`src/rtl/uart_tx_serializer.sv`:
```
// uart_tx_serializer: frames a parallel character (start, LSB-first data, optional parity, stop)
// and shifts it onto the TX line one bit per baud_tick.
module uart_tx_serializer #(
  parameter int DATA_BITS  = 8,
  parameter int PARITY_EN  = 0,
  parameter int PARITY_ODD = 0,
  parameter int STOP_BITS  = 1
) (
  input  logic                 clk,
  input  logic                 rst,
  input  logic                 baud_tick,
  input  logic [DATA_BITS-1:0] tx_data,
  input  logic                 tx_valid,
  output logic                 tx_ready,
  output logic                 tx,
  output logic                 tx_busy,
  output logic                 tx_done
);
  localparam int BW = $clog2(DATA_BITS);
  localparam logic [BW-1:0] LAST_BIT = BW'(DATA_BITS - 1);
  localparam logic LAST_STOP = 1'(STOP_BITS - 1);
  typedef enum logic [2:0] {IDLE, SYNC, START, DATA, PARITY, STOP} state_t;
  state_t               state_q, state_d;
  logic [DATA_BITS-1:0] shift_q, shift_d;
  logic [BW-1:0]        bit_q, bit_d;
  logic                 stop_q, stop_d;
  logic                 par_q, par_d;
  logic                 tx_q, tx_d;
  logic                 ready_q, ready_d;
  logic                 busy_q;
  logic                 done_q, done_d;
  // SYNC absorbs any tick that coincides with the accept edge, so the start bit is always a full period
  always_comb begin
    state_d = state_q;
    shift_d = shift_q;
    bit_d   = bit_q;
    stop_d  = stop_q;
    par_d   = par_q;
    tx_d    = tx_q;
    ready_d = ready_q;
    done_d  = 1'b0;
    case (state_q)
      IDLE: if (tx_valid && ready_q) begin
        shift_d = tx_data;
        par_d   = (^tx_data) ^ 1'(PARITY_ODD);
        ready_d = 1'b0;
        state_d = SYNC;
      end
      SYNC: if (baud_tick) begin
        tx_d    = 1'b0;
        state_d = START;
      end
      START: if (baud_tick) begin
        tx_d    = shift_q[0];
        shift_d = shift_q >> 1;
        bit_d   = '0;
        state_d = DATA;
      end
      DATA: if (baud_tick) begin
        if (bit_q == LAST_BIT) begin
          tx_d    = (PARITY_EN != 0) ? par_q : 1'b1;
          state_d = (PARITY_EN != 0) ? PARITY : STOP;
          stop_d  = 1'b0;
        end else begin
          bit_d   = bit_q + 1'b1;
          tx_d    = shift_q[0];
          shift_d = shift_q >> 1;
        end
      end
      PARITY: if (baud_tick) begin
        tx_d    = 1'b1;
        stop_d  = 1'b0;
        state_d = STOP;
      end
      STOP: if (baud_tick) begin
        if (stop_q == LAST_STOP) begin
          tx_d    = 1'b1;
          done_d  = 1'b1;
          ready_d = 1'b1;
          state_d = IDLE;
        end else begin
          stop_d = 1'b1;
        end
      end
      default: state_d = IDLE;
    endcase
  end
  always_ff @(posedge clk) begin
    if (!rst) begin
      state_q <= IDLE;
      shift_q <= '0;
      bit_q   <= '0;
      stop_q  <= 1'b0;
      par_q   <= 1'b0;
      tx_q    <= 1'b1;
      ready_q <= 1'b1;
      busy_q  <= 1'b0;
      done_q  <= 1'b0;
    end else begin
      state_q <= state_d;
      shift_q <= shift_d;
      bit_q   <= bit_d;
      stop_q  <= stop_d;
      par_q   <= par_d;
      tx_q    <= tx_d;
      ready_q <= ready_d;
      busy_q  <= state_d != IDLE;
      done_q  <= done_d;
    end
  end
  assign tx_ready = ready_q;
  assign tx       = tx_q;
  assign tx_busy  = busy_q;
  assign tx_done  = done_q;
endmodule

```
`config.mk`:
```
export PLATFORM = asap7
export DESIGN_NAME = uart_tx_serializer
export DESIGN_NICKNAME = d
export VERILOG_FILES = /design/src/rtl/uart_tx_serializer.sv
export SDC_FILE = /design/constraint.sdc
export NUM_CORES = 1
export LEC_CHECK = 0
export ABC_CLOCK_PERIOD_IN_PS = 664
export BUFFER_PORTS_ARGS = -buffer_cell BUFx2_ASAP7_75t_R
export CORE_MARGIN = 2
export CORE_UTILIZATION = 61
export CORNER = WC
export DETAILED_ROUTE_END_ITERATION = 10
export GPL_ROUTABILITY_DRIVEN = 0
export PLACE_DENSITY = 0.81
export SLEW_MARGIN = 20
export SYNTH_ARGS = -nofsm -noshare
export SYNTH_HDL_FRONTEND = slang
export SYNTH_SLANG_ARGS = --single-unit
```
`constraint.sdc`:
```
# times in ps, capacitances in fF
create_clock -name clk -period 664 [get_ports clk]
set_clock_uncertainty 5 [all_clocks]
set_input_delay 199.2 -clock clk [delete_from_list [all_inputs] [get_ports clk]]
set_output_delay 199.2 -clock clk [all_outputs]
set_load 5 [all_outputs]
```
==> results.ini, run 1 <==
[route]
wl_m4_um=26
drcViolationCount=0
ant_nets=0
routed_wl_um=254
wl_m2_um=98
drt_iter0_drc=31
vias=1043
routed-wl-m3_um=118
viasPerCell=6.48
wl_per_cell_um=1.58
drt_first_pass_iters=2

[sta]
min_period_ps=442
finalMaxSlewViolations=0
fin_crit_sh_pct=66.6
rsz0062_at_grt=no
worst_slew_pin_slew_ps=141
fmax_ghz=2.26
setup_tns_ps=0
relSlewSlack_pct=56.1
hold_viol_final=0
setup_violations=0

[global_route]
grt_max_degree=17
grt_first_pass_wirelength_um=426
grt-ovfl-total=0
grt_pass1_vias=989
grt.total_usage_pct=4.00

[clock_tree]
clk_pin_slew_ps=50
cts_buffer_depth=2
cts_buffers=3
post-cts-setup-buffer-count=0
insertion_delay_ps=67
clock-sinks=18
h-tree-depth=1
cts_resized=0
cts_tree=done
cts_root_buffer=BUFx2
holdBufCountCts=0

[cells_and_area]
utilization_pct=70.2
drive_gt1_share_pct=27.6
ff_latch_area_um2=5.25
antenna_cells=0
area_growth_pct=5.13
fillers=142
multi_input_area_um2=7.29
nets=140

[synth]
synthCells=122
syn_area_per_cell_um2=0.123
ys_warn_count=1
yosysSeqAreaShare_pct=34.8
synth.distinct_cells=23
synth-seq-cells=18
syn_nets=134
syn-cell-area_um2=15.1

[power_and_ir_drop]
peakVddDrop_v=0.00168
pwr_density_cell_nw_per_um2=3840
power.leakage_nw=170

[run_status]
status=finished, final reports clean

[job]
drv_cap=0

[critical_path]
worst_ep_arrival_time_ps=503
critPathRequiredTime_ps=725
cp-start-kind=register
cp_max_fo=11
end_kind=register
path_class=register to register

[floorplan]
die_x_um=8.97
start_util_pct=66.8
core_um2=22.6
boundaryPins=16
die_h_um=8.97
fp.dieArea_um2=80.4
num_rows=17

[place]
portBuffers=15
dp_hpwl_um=196

[min_path]
min-delay-path-class=register to register

## synthesized netlist by cell type, drive strengths merged
cell type	n	area share, %
AND2	2	1.2
AND3	10	5.8
AND4	3	2.1
AO21	12	7.0
AO211	2	3.1
AO32	1	0.77
AOI21	2	1.5
AOI221	2	2.7
BUF	15	11
DFFHQN	18	35
INV	18	5.3
NAND2	4	2.3
NOR2	6	3.5
OA21	1	0.68
OA211	8	6.2
OAI21	2	1.5
OR3	10	5.8
OR4	5	3.4
OR5	1	0.77
## kinds of logic (layout without fill, tap and decap cells)
| kind of cell | Yosys count | count (layout) | synth area share (%) |
|---|---|---|---|
| DFF | 18 | 18 | 34.8 |
| and+or+nand+nor | 41 | 41 | 24.9 |
| AOI/OAI and AO/OA | 30 | 30 | 23.5 |
| buffers and inverters | 33 | 38 | 16.7 |
## layer usage
metal  vias up  track usage [%]  share of wire, %
M1         427                -                 -
M4          14             1.81                10
M7           -                0                 0
M5           0             1.31               3.5
M2         551             8.55                39
M6           0                0                 0
M3          51             7.78                46
## critical path, cell delays in order (launching register included)
cell	delay, ps
DFFHQNx1	143
AND3x1	67
AND3x1	87
NOR2x1	74
OA211x2	63
## worst paths after layout
check	start	end	slack, ps	depth (start not counted)
worst min register to register	bit_q[2]	bit_q[2]	92	1
worst min-delay path	bit_q[2]	bit_q[2]	92	1
worst max-delay path	state_q[1]	shift_q[5]	222	4
worst max register to register	state_q[1]	shift_q[5]	222	4
## layout by cell type, fill, tap and decap left out, types with 4 or more instances in the layout
cell type  count
AND3x1        10
AO21x1        12
BUFx2         19
DFFHQNx1      18
INVx1         17
NAND2x1        4
NOR2x1         6
OA211x2        8
OR3x1         10
OR4x1          5
## flip-flops by register name, indices dropped and copies added (netlist names)
name	count
tx_busy	1
shift_q	8
tx_ready	1
state_q	3
tx	1
tx_done	1
bit_q	3
## per-stage QoR
step	hold WS [ps]	power [W]	std cells	instance area (um^2)	setup WS, ps
3_3_place_gp	90.4	0.0000480	157	15.5	215
3_5_place_dp	91.2	0.0000482	157	15.5	213
2_1_floorplan	86.2	0.0000496	122	15.1	254
6_report	92.4	0.0000608	161	15.8	222
4_1_cts	90.8	0.0000609	161	15.8	226
5_1_grt	98.8	0.0000625	161	15.8	209
## power breakdown
group,internal [W],switching (W),leakage [nW]
logic,0.00000787,0.00000806,116
clock network,0.00000577,0.00000792,4.71
registers,0.0000292,0.00000184,49.7
## area by class of cell
cell class,instances,area share [%]
Clock buffer,4,2.12
Inverter,18,5.06
Multi-Input combinational cell,71,46.0
Sequential cell,18,33.1
Tap cell,34,6.26
Timing Repair Buffer,16,7.37
(Power assumes the default switching activity.)
==> inputs of run 2 (changes only) <==
--- a/config.mk
+++ b/config.mk
@@ -5,14 +5,15 @@
 export SDC_FILE = /design/constraint.sdc
 export NUM_CORES = 1
 export LEC_CHECK = 0
-export ABC_CLOCK_PERIOD_IN_PS = 664
+export ABC_AREA = 1
+export ABC_CLOCK_PERIOD_IN_PS = 450
 export BUFFER_PORTS_ARGS = -buffer_cell BUFx2_ASAP7_75t_R
 export CORE_MARGIN = 2
-export CORE_UTILIZATION = 61
+export CORE_UTILIZATION = 58
 export CORNER = WC
 export DETAILED_ROUTE_END_ITERATION = 10
 export GPL_ROUTABILITY_DRIVEN = 0
-export PLACE_DENSITY = 0.81
+export PLACE_DENSITY = 0.77
 export SLEW_MARGIN = 20
 export SYNTH_ARGS = -nofsm -noshare
 export SYNTH_HDL_FRONTEND = slang
==> constraint.sdc (replaced) <==
# times in ps, capacitances in fF
create_clock -name clk -period 450 [get_ports clk]
set_clock_uncertainty 5 [all_clocks]
set_input_delay 135 -clock clk [delete_from_list [all_inputs] [get_ports clk]]
set_output_delay 135 -clock clk [all_outputs]
set_load 5 [all_outputs]
==> results.ini, run 2 <==
[run_status]
status=finished, final reports clean

[sta]
rsz0062_at_grt=no
fmax_ghz=2.53
finalMaxSlewViolations=0
setup_tns_ps=0
relSlewSlack_pct=44.9
fin_crit_sh_pct=88.0
fin_ws_ps=54.1
worst_slew_pin_slew_ps=176
hold_viol_final=0
setup_violations=0
min_period_ps=396

[cells_and_area]
reg_top3=shift_q: 8 flops, bit_q: 3 flops, state_q: 3 flops
antenna_cells=0
layout_common_cells=OAI21x1, BUFx2, NAND2x1, DFFHQNx1, INVx1
fillers=169
regMostFlops=shift_q
largest_register_ffs=8
area_growth_pct=14.0
fin_cells=196
drive_gt1_share_pct=28.5
nets=171
layout_commonest_cell=OAI21x1

[clock_tree]
clock-sinks=18
cts_root_buffer=BUFx2
clk_pin_slew_ps=50
insertion_delay_ps=68
cts_resized=0
cts_tree=done
h-tree-depth=1
holdBufCountCts=0
cts_buffers=3
post-cts-setup-buffer-count=0
cts_buffer_depth=2

[place]
portBuffers=15
dpl_worst_slack_ps=59.0
placed_cells=192
dp_hpwl_um=233

[global_route]
top_usage_layer=M2
m4_usage_pct=2.08
m3_usage_pct=7.93
grt-ovfl-total=0
grt_use_m2_pct=9.21
grt_pass1_vias=1124
grt_max_degree=17
grt_first_pass_wirelength_um=507
grt.total_usage_pct=4.25

[route]
ant_nets=0
drcViolationCount=0
routed_wl_um=291
wl_m4_um=29
drt_first_pass_iters=2
vias=1146
routed-wl-m3_um=140
drt_iter0_drc=19
wl_m2_um=107
viasPerCell=5.85
wl_per_cell_um=1.48

[synth]
synth-seq-cells=18
synth_top_area_share_pct=30.1
yosysMostFrequentCell=OAI21x1
ys_top_cells_by_area=DFFHQNx1, OAI21x1, NAND3x1, NAND2x1, AOI21x1
synthCells=138
yosys.area.top_type=DFFHQNx1
syn_area_per_cell_um2=0.126
synth_commonest_cells=OAI21x1, DFFHQNx1, NAND2x1
yosysSeqAreaShare_pct=30.1
synth.distinct_cells=20
async_flop_share_pct=0
synthFlopType=DFFHQNx1
syn-cell-area_um2=17.4
syn_nets=150
ys_warn_count=1

[critical_path]
r2r_cells=6
cp-start-kind=register
rr_startpoint=state_q[2]
cp_max_fo=9
reg2reg_slack_ps=54
critPathRequiredTime_ps=490
end_kind=register
crit_start=state_q[2]
path_class=register to register
worst_ep_arrival_time_ps=436
r2r-end=shift_q[5]

[job]
drv_cap=0

[min_path]
min-delay-path-class=register to register
hold_start=bit_q[1]
min_path_cells=1
hold_end=bit_q[1]

[floorplan]
core_um2=27.7
boundaryPins=16
num_rows=19
start_util_pct=62.9
fp.dieArea_um2=89.9
die_x_um=9.48
die_h_um=9.48

[power_and_ir_drop]
peakVddDrop_v=0.00319
pwr_density_cell_nw_per_um2=4910
power.total_w=0.0000976
power.leakage_nw=218

## run 2: cell count changes after synthesis, sizes merged, moves of 6 or more
cell and delta:
AND3 -8, AO21 -9, AOI21 +9, BUF -10, NAND2 +18, NAND3 +10, NOR2 +6, OA211 -8
OAI21 +22, OR3 -9
## run 2: power breakdown
| group | leakage, nW | internal (W) | switching, W |
|---|---|---|---|
| sequential | 48.9 | 0.0000425 | 0.00000249 |
| combinational | 165 | 0.0000114 | 0.0000205 |
| clock | 4.71 | 0.00000851 | 0.0000120 |
## run 2: worst max-delay path by stage
| stage | to | slack, ps | cells after the start |
|---|---|---|---|
| 2_1_floorplan | bit_q[0] | 86 | 7 |
| 3_3_place_gp | shift_q[2] | 63 | 7 |
| 3_5_place_dp | shift_q[3] | 59 | 7 |
| 4_1_cts | shift_q[5] | 54 | 6 |
| 5_1_grt | shift_q[5] | 39 | 6 |
| 6_report | shift_q[5] | 54 | 6 |
## run 2: per-layer routing
metal  up-vias  part of all wire [%]
M1         480                     -
M2         612                    37
M3          42                    48
M4          12                    10
M5           0                   4.5
M6           0                     0
M7           -                     0
## run 2: logic make-up after synthesis
family	after synthesis	synth area share, %
and+or+nand+nor	53	33.9
AOI/OAI and AO/OA	40	26.1
buffers and inverters	27	9.95
DFF	18	30.1
## run 2: final cells by class
cell class	count	area, um^2	area share, %
Clock buffer	4	0.335	1.69
Inverter	22	1.09	5.50
Sequential cell	18	5.25	26.4
Tap cell	38	1.11	5.58
Timing Repair Buffer	21	1.63	8.22
Multi-Input combinational cell	93	10.5	52.6
## run 2: metrics by stage
step                util, %  hold WS, ps  area (um^2)
floorplan                 -         78.2         17.4
global placement       70.5         80.7         19.5
detailed placement     70.5         82.1         19.5
CTS                    71.7         81.8         19.9
global route           71.7         86.6         19.9
finish                 71.7         81.0         19.9
## run 2: worst max-delay path: stages (launching register included)
cell and delay (ps):
DFFHQNx1 131, NAND2x1 52, NOR2x1 37, NAND2x1 39
BUFx3 59, NAND3x1 24, AOI21x1 23
==> inputs of run 3 (changes only) <==
--- a/config.mk
+++ b/config.mk
@@ -6,14 +6,14 @@
 export NUM_CORES = 1
 export LEC_CHECK = 0
 export ABC_AREA = 1
-export ABC_CLOCK_PERIOD_IN_PS = 450
+export ABC_CLOCK_PERIOD_IN_PS = 480
 export BUFFER_PORTS_ARGS = -buffer_cell BUFx2_ASAP7_75t_R
 export CORE_MARGIN = 2
-export CORE_UTILIZATION = 58
+export CORE_UTILIZATION = 62
 export CORNER = WC
 export DETAILED_ROUTE_END_ITERATION = 10
 export GPL_ROUTABILITY_DRIVEN = 0
-export PLACE_DENSITY = 0.77
+export PLACE_DENSITY = 0.82
 export SLEW_MARGIN = 20
 export SYNTH_ARGS = -nofsm -noshare
 export SYNTH_HDL_FRONTEND = slang
==> constraint.sdc (replaced) <==
# times in ps, capacitances in fF
create_clock -name clk -period 480 [get_ports clk]
set_clock_uncertainty 5 [all_clocks]
set_input_delay 144 -clock clk [delete_from_list [all_inputs] [get_ports clk]]
set_output_delay 144 -clock clk [all_outputs]
set_load 5 [all_outputs]
==> results.ini, run 3 (same netlist as run 2, synthesis figures left out) <==
[run_status]
status=finished, final reports clean

[global_route]
grt_first_pass_wirelength_um=480
grt.total_usage_pct=4.13
grt_max_degree=16
grt-ovfl-total=0
grt_pass1_vias=1127

[critical_path]
crit_path_frequent_cell=NAND2x1
critPathRequiredTime_ps=518
r2r-end=shift_q[2]
r2r_cells=6
cp-start-kind=register
slowest_stage=DFFHQNx1
max_stage_delay_ps=128
path_class=register to register
reg2reg_slack_ps=69
worst_ep_arrival_time_ps=450
cp_max_fo=8
rr_startpoint=state_q[2]
crit_chain=NAND2x1 > NOR2x1 > NAND2x1 > BUFx2 > NAND3x1 > AOI21x1
end_kind=register

[cells_and_area]
layout_common_cells=OAI21x1, BUFx2, NAND2x1, DFFHQNx1, INVx1
fillers=154
layout_commonest_cell=OAI21x1
nets=168
reg_top3=shift_q: 8 flops, bit_q: 3 flops, state_q: 3 flops
antenna_cells=0
multi_input_area_um2=10.5
drive_gt1_share_pct=26.6
regMostFlops=shift_q
area_growth_pct=11.5
ff_latch_area_um2=5.25
utilization_pct=72.3
largest_register_ffs=8

[job]
drv_cap=0

[power_and_ir_drop]
peakVddDrop_v=0.00261
pwr_density_cell_nw_per_um2=4460
power.leakage_nw=209

[clock_tree]
post-cts-setup-buffer-count=0
cts_tree=done
clock-sinks=18
insertion_delay_ps=65
cts_buffer_depth=2
holdBufCountCts=0
clk_pin_slew_ps=47
cts_root_buffer=BUFx2
cts_buffers=3
h-tree-depth=1
cts_resized=0

[sta]
setup_tns_ps=0
relSlewSlack_pct=39.9
hold_viol_final=0
fin_crit_sh_pct=85.7
worst_slew_pin_slew_ps=192
fmax_ghz=2.43
rsz0062_at_grt=no
min_period_ps=411
finalMaxSlewViolations=0
setup_violations=0

[floorplan]
core_um2=26.9
die_h_um=9.30
die_x_um=9.30
num_rows=19
fp.dieArea_um2=86.5
start_util_pct=64.9
boundaryPins=16

[min_path]
min-delay-path-class=register to register
min_path_cells=1
hold_start=bit_q[1]
hold_end=bit_q[1]

[route]
wl_per_cell_um=1.44
routed_wl_um=277
drcViolationCount=0
drt_iter0_drc=16
ant_nets=0
vias=1123
viasPerCell=5.85
drt_first_pass_iters=2

[place]
dp_hpwl_um=228
portBuffers=15

[run 3: cell types whose count changed in the layout (fill, tap and decap cells not counted)]
| cell | change |
|---|---|
| BUFx3 | -2 |
| BUFx4f | -1 |
| BUFx6f | -1 |
[run 3: area by class of cell]
| type | instances | area share [%] |
|---|---|---|
| multi-input cells | 93 | 53.8 |
| inverters | 22 | 5.63 |
| repair buffers | 18 | 6.75 |
| clock buffers | 3 | 1.13 |
| flip-flops and latches | 18 | 27.0 |
| well taps | 38 | 5.70 |
[run 3: worst max-delay path by stage]
stage / start / end / slack [ps] / depth (start not counted)
after detailed placement: baud_tick / bit_q[0] / 43 / 6
after global placement: baud_tick / bit_q[0] / 51 / 6
after CTS: state_q[2] / shift_q[2] / 69 / 6
final: state_q[2] / shift_q[2] / 69 / 6
after global routing: state_q[2] / shift_q[4] / 53 / 6
after floorplan: state_q[1] / bit_q[0] / 116 / 7
[run 3: power breakdown]
part / leakage [nW] / switching, W / internal (W)
clock network: 2.83 / 0.0000104 / 0.00000507
registers: 48.9 / 0.00000276 / 0.0000398
logic: 157 / 0.0000184 / 0.00000999
[run 3: per-layer routing]
metal / part of all wire (%) / GRT usage, % / wire (um)
M7: 0 / 0 / 0
M6: 0 / 0 / 0
M5: 3.6 / 1.03 / 10
M4: 9.7 / 2.22 / 27
M3: 47 / 7.84 / 129
M2: 39 / 9.00 / 109
[run 3: per-stage QoR]
step           cell area, um^2  hold WS [ps]  setup slack (ps)  power (W)  cells
3_3_place_gp              19.2          80.9              51.0  0.0000724    189
3_5_place_dp              19.2          83.4              43.4  0.0000729    189
4_1_cts                   19.4          83.2              68.9  0.0000868    192
6_report                  19.4          81.8              68.5  0.0000867    192
5_1_grt                   19.4          87.0              53.2  0.0000895    192
2_1_floorplan             17.4          78.2               116  0.0000696    138
[run 3: critical path: cells and delay by family, from the launching register on]
family | cells | cell delay [ps]
flops | 1 | 128
compound gates | 1 | 24
buf+inv | 1 | 71
simple gates | 4 | 159
